===== config.mk =====
export PLATFORM = asap7
export DESIGN_NAME = uclk_ctrl
export DESIGN_NICKNAME = d
export VERILOG_FILES = /design/src/rtl/uclk_ctrl.sv
export SDC_FILE = /design/constraint.sdc
export NUM_CORES = 1
export LEC_CHECK = 0
export BUFFER_PORTS_ARGS = -buffer_cell BUFx2_ASAP7_75t_R
export CAP_MARGIN = 20
export CORE_ASPECT_RATIO = 0.9
export CORE_UTILIZATION = 40
export CORNER = TC
export DETAILED_ROUTE_END_ITERATION = 16
export PLACE_DENSITY = 0.8
export SLEW_MARGIN = 10
export SYNTH_ARGS = -nofsm -noshare
export SYNTH_HDL_FRONTEND = slang
export SYNTH_SLANG_ARGS = --single-unit

===== constraint.sdc =====
# times in ps, capacitances in fF
create_clock -name clk -period 320 [get_ports clk]
set_input_delay 0 -clock clk [delete_from_list [all_inputs] [get_ports clk]]
set_output_delay 0 -clock clk [all_outputs]
set_load 2 [all_outputs]

===== src/rtl/uclk_ctrl.sv =====
// -----------------------------------------------------------------------------
// uclk_ctrl -- micro-cycle controller for the KS-10 microsequencer.
//
// Produces the single clock enable (clken) shared by the microsequencer, the
// CROM and the call/return stack. Implements console run / halt / single
// micro-step, a CROM-address breakpoint, a memory-wait stall and an optional
// micro-cycle counter.
//
// Optional feature macro: UCLK_CYCLE_COUNT_EN
//   defined   -> cycleCNT counts completed micro-cycles; cmdCLR clears it
//   undefined -> counter omitted, cycleCNT is constant 0, cmdCLR is ignored
//
// Parameters:
//   CLKDIV  system clocks per micro-cycle tick (>= 1)
//   RUNRST  state after reset: 0 = HALT, 1 = RUN
//   CNTW    width of the micro-cycle counter
//
// Ports:
//   clk       in   system clock
//   rst       in   asynchronous active-low reset
//   cmdRUN    in   pulse: enter RUN
//   cmdHALT   in   pulse: enter HALT
//   cmdSTEP   in   pulse: execute exactly one micro-cycle
//   cmdCLR    in   pulse: clear cycle counter
//   brkEN     in   breakpoint enable
//   brkADDR   in   breakpoint CROM address (12 bits)
//   addr      in   CROM address presented this cycle (12 bits)
//   memWAIT   in   memory/bus stall, blocks the micro-cycle
//   clken     out  micro-cycle enable to the CPU
//   halted    out  1 in HALT or BREAK
//   brkHIT    out  sticky breakpoint indicator
//   stepDONE  out  one-clk pulse after a single step completes
//   cycleCNT  out  completed micro-cycles (CNTW bits)
// -----------------------------------------------------------------------------
module uclk_ctrl #(
  parameter int CLKDIV = 4,
  parameter bit RUNRST = 1'b0,
  parameter int CNTW   = 32
) (
  input  logic            clk,
  input  logic            rst,
  input  logic            cmdRUN,
  input  logic            cmdHALT,
  input  logic            cmdSTEP,
  input  logic            cmdCLR,
  input  logic            brkEN,
  input  logic [11:0]     brkADDR,
  input  logic [11:0]     addr,
  input  logic            memWAIT,
  output logic            clken,
  output logic            halted,
  output logic            brkHIT,
  output logic            stepDONE,
  output logic [CNTW-1:0] cycleCNT
);

  typedef enum logic [1:0] {
    ST_HALT  = 2'd0,
    ST_RUN   = 2'd1,
    ST_STEP  = 2'd2,
    ST_BREAK = 2'd3
  } state_e;

  localparam state_e RST_STATE = RUNRST ? ST_RUN : ST_HALT;

  // Prescaler width kept at least 1 bit so CLKDIV = 1 still elaborates.
  localparam int          PW     = (CLKDIV > 1) ? $clog2(CLKDIV) : 1;
  localparam logic [PW-1:0] PS_MAX = PW'(CLKDIV - 1);
  localparam logic [PW-1:0] PS_ONE = PW'(1);

  logic [PW-1:0] ps_q, ps_d;
  state_e        state_q;
  logic          skip_q;
  logic          brk_hit_q;
  logic          step_done_q;

  logic          tick_s;
  logic          bpmatch_s;
  logic          want_s;

  assign tick_s = (ps_q == PS_MAX);

  // The breakpoint only fires in RUN, and not on the first micro-cycle after a
  // resume, so the instruction that broke gets to execute once.
  assign bpmatch_s = brkEN & (addr == brkADDR) & (state_q == ST_RUN) & ~skip_q;

  assign want_s = tick_s & ((state_q == ST_RUN) | (state_q == ST_STEP))
                  & ~memWAIT & ~bpmatch_s;

  // Gated by rst so no enable leaks out while reset is held (matters for
  // CLKDIV = 1 with RUNRST = 1, where every clock is a tick).
  assign clken    = want_s & rst;
  assign halted   = (state_q == ST_HALT) | (state_q == ST_BREAK);
  assign brkHIT   = brk_hit_q;
  assign stepDONE = step_done_q;

  // Prescaler next value: free-running 0..CLKDIV-1.
  always_comb begin
    ps_d = ps_q;
    if (tick_s) begin
      ps_d = '0;
    end else begin
      ps_d = ps_q + PS_ONE;
    end
  end

  // Prescaler register.
  always_ff @(posedge clk or negedge rst) begin
    if (!rst) begin
      ps_q <= '0;
    end else begin
      ps_q <= ps_d;
    end
  end

  // Control FSM with its registered flags. Command priority HALT > RUN > STEP.
  always_ff @(posedge clk or negedge rst) begin
    if (!rst) begin
      state_q     <= RST_STATE;
      skip_q      <= 1'b0;
      brk_hit_q   <= 1'b0;
      step_done_q <= 1'b0;
    end else begin
      step_done_q <= 1'b0;
      case (state_q)
        ST_HALT: begin
          if (cmdHALT) begin
            state_q <= ST_HALT;
          end else if (cmdRUN) begin
            state_q <= ST_RUN;
            skip_q  <= 1'b1;
          end else if (cmdSTEP) begin
            state_q <= ST_STEP;
          end else begin
            state_q <= ST_HALT;
          end
        end
        ST_RUN: begin
          if (want_s) begin
            skip_q <= 1'b0;
          end
          if (cmdHALT) begin
            state_q <= ST_HALT;
          end else if (tick_s & bpmatch_s & ~memWAIT) begin
            state_q   <= ST_BREAK;
            brk_hit_q <= 1'b1;
          end else begin
            state_q <= ST_RUN;
          end
        end
        ST_STEP: begin
          // Once the enable has gone out the step is complete; a HALT in the
          // same clock cannot take it back.
          if (want_s) begin
            state_q     <= ST_HALT;
            step_done_q <= 1'b1;
          end else if (cmdHALT) begin
            state_q <= ST_HALT;
          end else if (cmdRUN) begin
            state_q <= ST_RUN;
            skip_q  <= 1'b1;
          end else begin
            state_q <= ST_STEP;
          end
        end
        ST_BREAK: begin
          if (cmdHALT) begin
            state_q <= ST_HALT;
          end else if (cmdRUN) begin
            state_q   <= ST_RUN;
            skip_q    <= 1'b1;
            brk_hit_q <= 1'b0;
          end else if (cmdSTEP) begin
            state_q   <= ST_STEP;
            brk_hit_q <= 1'b0;
          end else begin
            state_q <= ST_BREAK;
          end
        end
        default: begin
          state_q <= RST_STATE;
        end
      endcase
    end
  end

`ifdef UCLK_CYCLE_COUNT_EN
  localparam logic [CNTW-1:0] CNT_ONE = CNTW'(1);

  logic [CNTW-1:0] cnt_q, cnt_d;

  // Counter next value: clear wins over a coincident micro-cycle.
  always_comb begin
    cnt_d = cnt_q;
    if (cmdCLR) begin
      cnt_d = '0;
    end else if (clken) begin
      cnt_d = cnt_q + CNT_ONE;
    end else begin
      cnt_d = cnt_q;
    end
  end

  // Micro-cycle counter register; wraps naturally at 2^CNTW.
  always_ff @(posedge clk or negedge rst) begin
    if (!rst) begin
      cnt_q <= '0;
    end else begin
      cnt_q <= cnt_d;
    end
  end

  assign cycleCNT = cnt_q;
`else
  logic unused_cmdclr_s;

  assign unused_cmdclr_s = cmdCLR;
  assign cycleCNT        = '0;
`endif

endmodule


==> metrics.txt, run 1 <==
post-synthesis area per instance=~0.11 sq um; Worst setup SP type=register; vias in the first global route=860; sequential share of the synthesized area=25.4%; Initial Util=a little over two fifths; clock tree sinks=7; area delta synth->final=36.7%; clock tree root buffer cell=BUFx2; Final setup viols=0; Worst Path Arrival=roughly 290 ps; synthesis-stage register bit count=7; Reg-to-Reg Start=state_q[0]$_DFF_PN0_; slew margin rel.=roughly four fifths; H-tree depth=1; CP Capture Type=output pin; final hold violation count=0; Core Footprint=24.5 sq um; Worst-Margin Slew=roughly 60 ps; max-slew violation count=0; Flop pwr share=between 20% and 30%; Clock Skew=0.935 ps; Clock transition at path regs=18 ps; first-pass detailed-route iteration total=2; WL/cell=about 1.3 um; Pleak=approximately 9.3 nW; Post-CTS Resized=0; pin count of the biggest net entering global routing=8; synth warn=1; commonest non-fill, non-tap cell in the layout=BUFx2; Die Ht=6.85 um; WL M4=around 57 um; Final nets=around 180; M2 WL=roughly 72 um; part of the power in the clock network=roughly 40%; Max Freq=approximately 3.4 GHz; Max VDD drop=between 0.0015 and 0.002 V; total CTS buffers=3; Clk Latency, worst-skew pair=~38 ps; r2r setup slk=roughly 55 ps; final std cells w/o fill=between 150 and 200; TritonCTS clock tree=done; Hold WC Path Type=input pin to async pin; Netlist cell types=21; share of cells above drive strength 1=a little over two fifths; Int Pwr=0.0000556 W; Ant. Diodes=0; NetSw=0.0000270 W; Final GP Congestion=0.486; CP max FO=5; Rows=17; unrepaired setup endpoints after global routing=no; die width=between 7 and 8 um; Comb pwr share=a little over a third; min Tclk post-route=291 ps; Post-Syn Instances=97; first-pass GRT wire length=361 um; global-route usage over all layers=around 5.6%; status=finished, final reports clean; clk buf depth=2; r2r endpoint=state_q[1]$_DFF_PN0_; vias=851; final wirelength=242 um; DR iter-0 viols=10; power per cell area=between 5000 and 6000 mW/mm^2; Final Cycle Share=between 90 and 100%; commonest non-fill, non-tap cells in the layout=46 x BUFx2, 32 x TIELOx1, 15 x INVx1; max-cap viol count=0; Remaining Overflow, GRT=0; R2R depth=7; Worst Path Required=about 320 ps; Via-to-Cell Ratio=4.65; area of the die=about 51 sq um; Setup CP Type=register to output pin; Final ANT Viol Nets=0; setup TNS=0 ps; Fill cells=152; dpl hpwl=just over 200 um; routed wire length on M3=95 um; Ports=68; Net Sw Frac=roughly a third; Post-Syn Area=10.4 sq um; DR DRC count=0; Placed Instances=between 150 and 200; port bufs=34
-- cell families after synthesis --
family | after synthesis | share of synthesized area, %
other | 2 | 0.838
DFF | 7 | 25.4
buffers and inverters | 48 | 29.3
xor gates and xnor gates | 7 | 10.8
and+or+nand+nor | 17 | 14.8
AOI/OAI and AO/OA | 16 | 18.9
-- cell usage after synthesis --
master       instances  share of area [%]
XOR2x2               1                1.5
NAND2x1              5                4.2
OA22x2               1                1.4
AOI22x1              3                4.2
OA21x2               3                2.9
DFFASRHQNx1          7                 25
TIELOx1              1               0.42
INVx3                1               0.70
AOI211x1             1                1.7
AOI21x1              3                3.4
INVx1               15                6.3
NOR2x1               2                1.7
OA211x2              4                4.5
AND3x1               3                2.5
OR3x1                4                3.4
AO21x1               1               0.84
AND4x2               1                1.1
XNOR2x2              6                9.2
AND4x1               2                2.0
BUFx2               32                 22
TIEHIx1              1               0.42
-- flip-flops by register name, summed over array words and instances, names as in the netlist --
| name | flops |
|---|---|
| state_q | 2 |
| stepDONE | 1 |
| brkHIT | 1 |
| ps_q | 2 |
| skip_q | 1 |
-- worst max-delay path, cell delays in order (launching register included) --
cell         delay (ps)
DFFASRHQNx1          82
INVx3                17
OA211x2              28
AND4x1               31
AND4x2               42
NOR2x1               12
AND3x1               18
BUFx2                21
-- worst max-delay path by stage --
stage / from / endpoint / slack (ps)
floorplan: state_q[0]$_DFF_PN0_ / skip_q$_DFFE_PN0P_ / 75
global placement: state_q[0]$_DFF_PN0_ / skip_q$_DFFE_PN0P_ / 69
detailed placement: state_q[0]$_DFF_PN0_ / skip_q$_DFFE_PN0P_ / 67
CTS: state_q[0]$_DFF_PN0_ / clken / 28
global route: state_q[0]$_DFF_PN0_ / clken / 20
finish: state_q[0]$_DFF_PN0_ / clken / 29
-- metal layers --
metal | GRT usage (%) | part of all wire (%)
M3 | 10.4 | 39
M5 | 2.11 | 6.2
M4 | 4.63 | 24
M6 | 0 | 0
M7 | 0 | 0
M2 | 10.4 | 30
-- timing repair --
item                                    CTS  global route
endpoints found under the hold margin    10             0
endpoints found under the setup margin    0             0
hold buffers                              9             0
setup buffers                             0             0
-- power groups by stage --
stage,sequential (W),combinational (W),clock (W)
2_1_floorplan,0.0000203,0.0000238,0
3_3_place_gp,0.0000203,0.0000264,0
5_1_grt,0.0000200,0.0000304,0.0000349
6_report,0.0000199,0.0000290,0.0000337
3_5_place_dp,0.0000204,0.0000267,0
4_1_cts,0.0000199,0.0000286,0.0000336
-- per-stage QoR --
stage                     worst slack [ps]  total power (W)  hold WS, ps  utilization, %  cell area [sq um]
final                                 28.6        0.0000826         3.41            58.2               14.3
after global routing                  20.0        0.0000853         3.08            58.2               14.3
after CTS                             28.5        0.0000822         2.67            58.2               14.3
after detailed placement              66.6        0.0000470       0.0272            53.8               13.2
after global placement                69.0        0.0000467       -0.527            53.8               13.2
after floorplan                       74.6        0.0000441        -21.2               -               12.1
-- cell type report --
type / count / area (sq um) / area share [%]
multi-input cells: 40 / 4.64 / 32.5
repair buffers: 43 / 3.13 / 22.0
flip-flops and latches: 7 / 2.65 / 18.6
tie cells: 39 / 1.71 / 12.0
well taps: 34 / 0.991 / 6.95
inverters: 16 / 0.729 / 5.11
clock buffers: 4 / 0.423 / 2.96
No activity file was read; power rests on OpenSTA's default activity.
==> run 2: changes to the inputs <==
==> constraint.sdc (replaced) <==
# times in ps, capacitances in fF
create_clock -name clk -period 290 [get_ports clk]
set_input_delay 0 -clock clk [delete_from_list [all_inputs] [get_ports clk]]
set_output_delay 0 -clock clk [all_outputs]
set_load 2 [all_outputs]
==> run 2 against run 1 <==
Effect of this change:
- die area unchanged
- first-iteration DRC count down 30%
- clock skew up 0.94 ps
- worst hold slack worse by 3.4 ps
- clock power down 26%
- routed wire length down 2.5%
- non-clock buffer count down 1
- critical path depth unchanged
- sequential power up 9.5%
- cell count down 0.55%
- power down 4.6%
- largest cell class unchanged
- largest power group is now combinational logic
==> metrics.txt, run 2 (synthesis results as in run 1) <==
first-pass detailed-route iteration total=2; DR DRC count=0; Hold WC Path Type=input pin to register; Placed Instances=170; Max Freq=3.65 GHz; die width=between 7 and 8 um; power per cell area=between 5000 and 6000 mW/mm^2; Worst Path Required=290 ps; Via-to-Cell Ratio=between 4 and 5; final std cells w/o fill=182; share of cells above drive strength 1=42.6%; Max VDD drop=0.00187 V; DR iter-0 viols=7; Die Ht=approximately 6.8 um; commonest non-fill, non-tap cells in the layout=45 x BUFx2, 32 x TIELOx1, 15 x INVx1; area delta synth->final=34.9%; Core Footprint=approximately 25 sq um; Final GP Congestion=roughly 0.49; max-cap viol count=0; Final nets=181; area of the die=a little over 50 sq um; area of the multi-input gates=roughly 4.6 sq um; unrepaired setup endpoints after global routing=no; Ports=68; setup TNS=0 ps; clock tree sinks=7; CP Capture Type=output pin; worst setup path startpoint=state_q[0]$_DFF_PN0_; Worst Path Arrival=around 270 ps; vias in the first global route=roughly 830; clk buf depth=2; Area after DPL=approximately 13 sq um; Ant. Diodes=0; CP max-delay cell=DFFASRHQNx1; biggest registers after layout=ps_q: 2 flops, state_q: 2 flops; Critical Path Max Stage Delay=70 ps; Clock transition at path regs=16 ps; clock tree root buffer cell=BUFx2; global-route usage over all layers=under 10%; Setup CP Type=register to output pin; final wirelength=between 200 and 250 um; H-tree depth=1; max-slew violation count=0; hold slack=between 0.05 and 0.06 ps; HP Start=cmdSTEP; status=finished, final reports clean; Clk Latency, worst-skew pair=37 ps; TritonCTS clock tree=done; Reg-to-Reg Start=state_q[0]$_DFF_PN0_; Worst-Margin Slew=~39 ps; Pleak=~9.0 nW; pin count of the biggest net entering global routing=8; design area=~14 sq um; CP max FO=3; Final Cycle Share=94.6%; Post-CTS Resized=0; Top Family by Delay on Critical Path=simple AND/OR/NAND/NOR gates; final hold violation count=0; vias=860; Remaining Overflow, GRT=0; Final setup viols=0; slew margin rel.=88.0%; Worst setup SP type=register; Initial Util=between 40% and 50%; commonest non-fill, non-tap cell in the layout=BUFx2; total CTS buffers=3; first-pass GRT wire length=347 um; dpl hpwl=about 210 um; WP buf/inv=2; min Tclk post-route=around 270 ps; register area=2.65 sq um; Fill cells=about 140; WL/cell=1.30 um; Rows=17; port bufs=34; CP Cell Sequence=INVx3 > OA211x2 > AND4x1 > AND4x2 > NOR2x1 > AND3x1 > BUFx2; Final ANT Viol Nets=0; Clock Skew=1.87 ps
## run 2: changes by cell type in the layout (fill, tap and decap cells not counted), sizes merged
cell,before,now
BUF,47,46
## run 2: cell type report
class                      instances  area share, %
multi-input combinational         40           32.9
timing repair buffer              42           21.8
sequential                         7           18.8
inverter                          16           5.18
clock buffer                       4           2.07
tap                               34           7.04
tie                               39           12.1
## run 2: final timing paths
path,endpoint,slack [ps],cells past startpoint
min in group asynchronous,state_q[0]$_DFF_PN0_,5,4
worst min-delay path,state_q[0]$_DFF_PN0_,0.05,3
worst max-delay path,clken,16,7
worst max register to register,state_q[1]$_DFF_PN0_,41,7
max in group asynchronous,skip_q$_DFFE_PN0P_,269,4
worst min register to register,ps_q[0]$_DFF_PN0_,53,0
## run 2: timing repair
item                                   4_1_cts  5_1_grt
endpoints found under the hold margin        9        0
setup endpoints to repair                    1        0
setup buffers                                1        0
hold buffers                                 7        0
## run 2: metrics by stage
stage,setup slack (ps),util [%],power [W]
after floorplan,44.6,-,0.0000487
after global placement,39.2,53.8,0.0000516
after detailed placement,34.7,53.8,0.0000519
after CTS,16.5,57.4,0.0000784
after global routing,8.37,57.4,0.0000817
final,15.8,57.4,0.0000788
## run 2: power by group
group	switching, W	internal, W
combinational	0.0000168	0.0000154
sequential	0.000000733	0.0000210
clock	0.0000110	0.0000139
## run 2: worst reg2reg max path, stage delays in order (launching register included)
cell	delay (ps)
DFFASRHQNx1	70
INVx3	15
OA211x2	27
AND4x1	31
AND4x2	43
NAND2x1	18
AOI21x1	13
BUFx2	18
## run 2: per-layer routing
| layer | GRT usage, % | wire, um |
|---|---|---|
| M7 | 0 | 0 |
| M6 | 0 | 0 |
| M5 | 2.20 | 15 |
| M4 | 3.86 | 53 |
| M3 | 9.71 | 91 |
| M2 | 10.7 | 75 |
==> run 3: changes to the inputs <==
--- a/config.mk
+++ b/config.mk
@@ -7,7 +7,7 @@
 export LEC_CHECK = 0
 export BUFFER_PORTS_ARGS = -buffer_cell BUFx2_ASAP7_75t_R
 export CAP_MARGIN = 20
-export CORE_ASPECT_RATIO = 0.9
+export CORE_MARGIN = 1
 export CORE_UTILIZATION = 40
 export CORNER = TC
 export DETAILED_ROUTE_END_ITERATION = 16
==> run 3 against run 2 <==
Effect of this change:
- maximum frequency is 1.7% lower
- routed wire length increased by 1.3%
- flip-flop and latch count unchanged
- sequential share of layout area shrank 0.29 points
- global-route usage is 0.29 points higher
- sequential power hardly changed
- combinational power up 2%
- core utilization is 0.58 points higher
- die area barely moved
==> metrics.txt, run 3 (synthesis results as in run 1) <==
part of the power in the clock network=between 30% and 40%; biggest registers after layout=ps_q: 2 flops, state_q: 2 flops; Final setup viols=0; commonest non-fill, non-tap cell in the layout=BUFx2; CP max FO=3; Via-to-Cell Ratio=~4.7; Rows=18; Int Pwr=0.0000508 W; R2R depth=7; Final nets=~180; Clk Latency, worst-skew pair=37 ps; Final GP Congestion=0.484; commonest non-fill, non-tap cells in the layout=46 x BUFx2, 32 x TIELOx1, 15 x INVx1; share of cells above drive strength 1=a little over two fifths; pin count of the biggest net entering global routing=8; Final ANT Viol Nets=0; hold path depth=3; r2r endpoint=state_q[1]$_DFF_PN0_; CP Capture Type=output pin; final hold violation count=0; Ports=68; min Tclk post-route=between 200 and 300 ps; unrepaired setup endpoints after global routing=no; Core Footprint=24.7 sq um; Setup CP Type=register to output pin; Tot Pwr=a little under 0.00008 W; Initial Util=42.3%; worst setup path startpoint=state_q[0]$_DFF_PN0_; dpl hpwl=around 210 um; die width=about 7.1 um; max-slew violation count=0; GR Layer Usage M3=about a tenth; max-cap viol count=0; final wirelength=roughly 240 um; M4 Usage GRT=approximately 2.7%; Final Cycle Share=96.2%; vias in the first global route=865; clock tree sinks=7; WL/cell=roughly 1.3 um; Max VDD drop=between 0.0015 and 0.002 V; gr busiest metal=M2; Flop pwr share=approximately 28%; total CTS buffers=3; setup TNS=0 ps; Clock Skew=~2.3 ps; Comb pwr share=between 40% and 50%; Worst setup SP type=register; port bufs=34; Worst-Margin Slew=45.8 ps; Net Sw Frac=35.7%; Pleak=9.17 nW; clk buf depth=2; area of the die=between 50 and 60 sq um; first-pass GRT wire length=approximately 370 um; Max Freq=around 3.6 GHz; Hold EP=stepDONE$_DFF_PN0_; Worst Path Required=between 200 and 300 ps; HP Start=memWAIT; Reg-to-Reg Start=state_q[0]$_DFF_PN0_; H-tree depth=1; NetSw=between 0.00002 and 0.00003 W; slew margin rel.=85.7%; r2r setup slk=~36 ps; vias=a little under 900; Hold WC Path Type=input pin to register; global-route usage over all layers=under 10%; Die Ht=roughly 7 um; clock tree root buffer cell=BUFx2; Ant. Diodes=0; TritonCTS clock tree=done; status=finished, final reports clean; power per cell area=between 5000 and 6000 mW/mm^2; grt M2 use=a little over a tenth; area delta synth->final=37.0%; DR iter-0 viols=5; Post-CTS Resized=0; Worst Path Arrival=~280 ps; Clock transition at path regs=16 ps; Remaining Overflow, GRT=0; first-pass detailed-route iteration total=2; DR DRC count=0
==> run 3: critical path, stage by stage, from the launching register on <==
cell	delay, ps
DFFASRHQNx1	74
INVx3	15
OA211x2	27
AND4x1	30
AND4x2	43
NOR2x1	12
AND3x1	18
BUFx2	21
==> run 3: repair_timing <==
item,in CTS,in global routing
hold endpoints to repair,9,1
hold buffers,7,1
setup buffers,0,2
setup endpoints to repair,0,1
==> run 3: layout make-up <==
type	instances	area, sq um
repair buffers	44	3.24
flip-flops and latches	7	2.65
tie cells	39	1.71
clock buffers	4	0.292
inverters	16	0.729
fillers	142	10.4
multi-input cells	40	4.64
well taps	36	1.05
==> run 3: power groups by stage <==
stage / Clock (W) / Sequential, W / Combinational (W)
after floorplan: 0 / 0.0000224 / 0.0000263
after global placement: 0 / 0.0000224 / 0.0000292
after detailed placement: 0 / 0.0000225 / 0.0000295
after CTS: 0.0000251 / 0.0000220 / 0.0000312
after global routing: 0.0000269 / 0.0000218 / 0.0000344
final: 0.0000244 / 0.0000218 / 0.0000328
==> run 3: layer usage <==
metal,part of all wire [%],routed length (um)
M2,33,80
M3,41,97
M4,15,37
M5,10,24
M6,0,0
M7,0,0
==> run 3: worst max-delay path by stage <==
stage                              end  slack (ps)
floorplan           skip_q$_DFFE_PN0P_          45
CTS                              clken         0.8
finish                           clken          11
detailed placement  skip_q$_DFFE_PN0P_          38
global route                     clken           1
global placement    skip_q$_DFFE_PN0P_          40
==> run 3: through the flow <==
stage	setup slack (ps)	instance area, sq um	util, %	std cells	hold WS [ps]
floorplan	44.6	12.1	-	134	-21.2
global placement	39.5	13.3	53.7	172	-0.654
detailed placement	37.5	13.3	53.7	172	0.00722
CTS	0.840	14.1	57.0	183	0.926
global route	1.20	14.3	58.0	186	3.47
finish	11.0	14.3	58.0	186	3.51
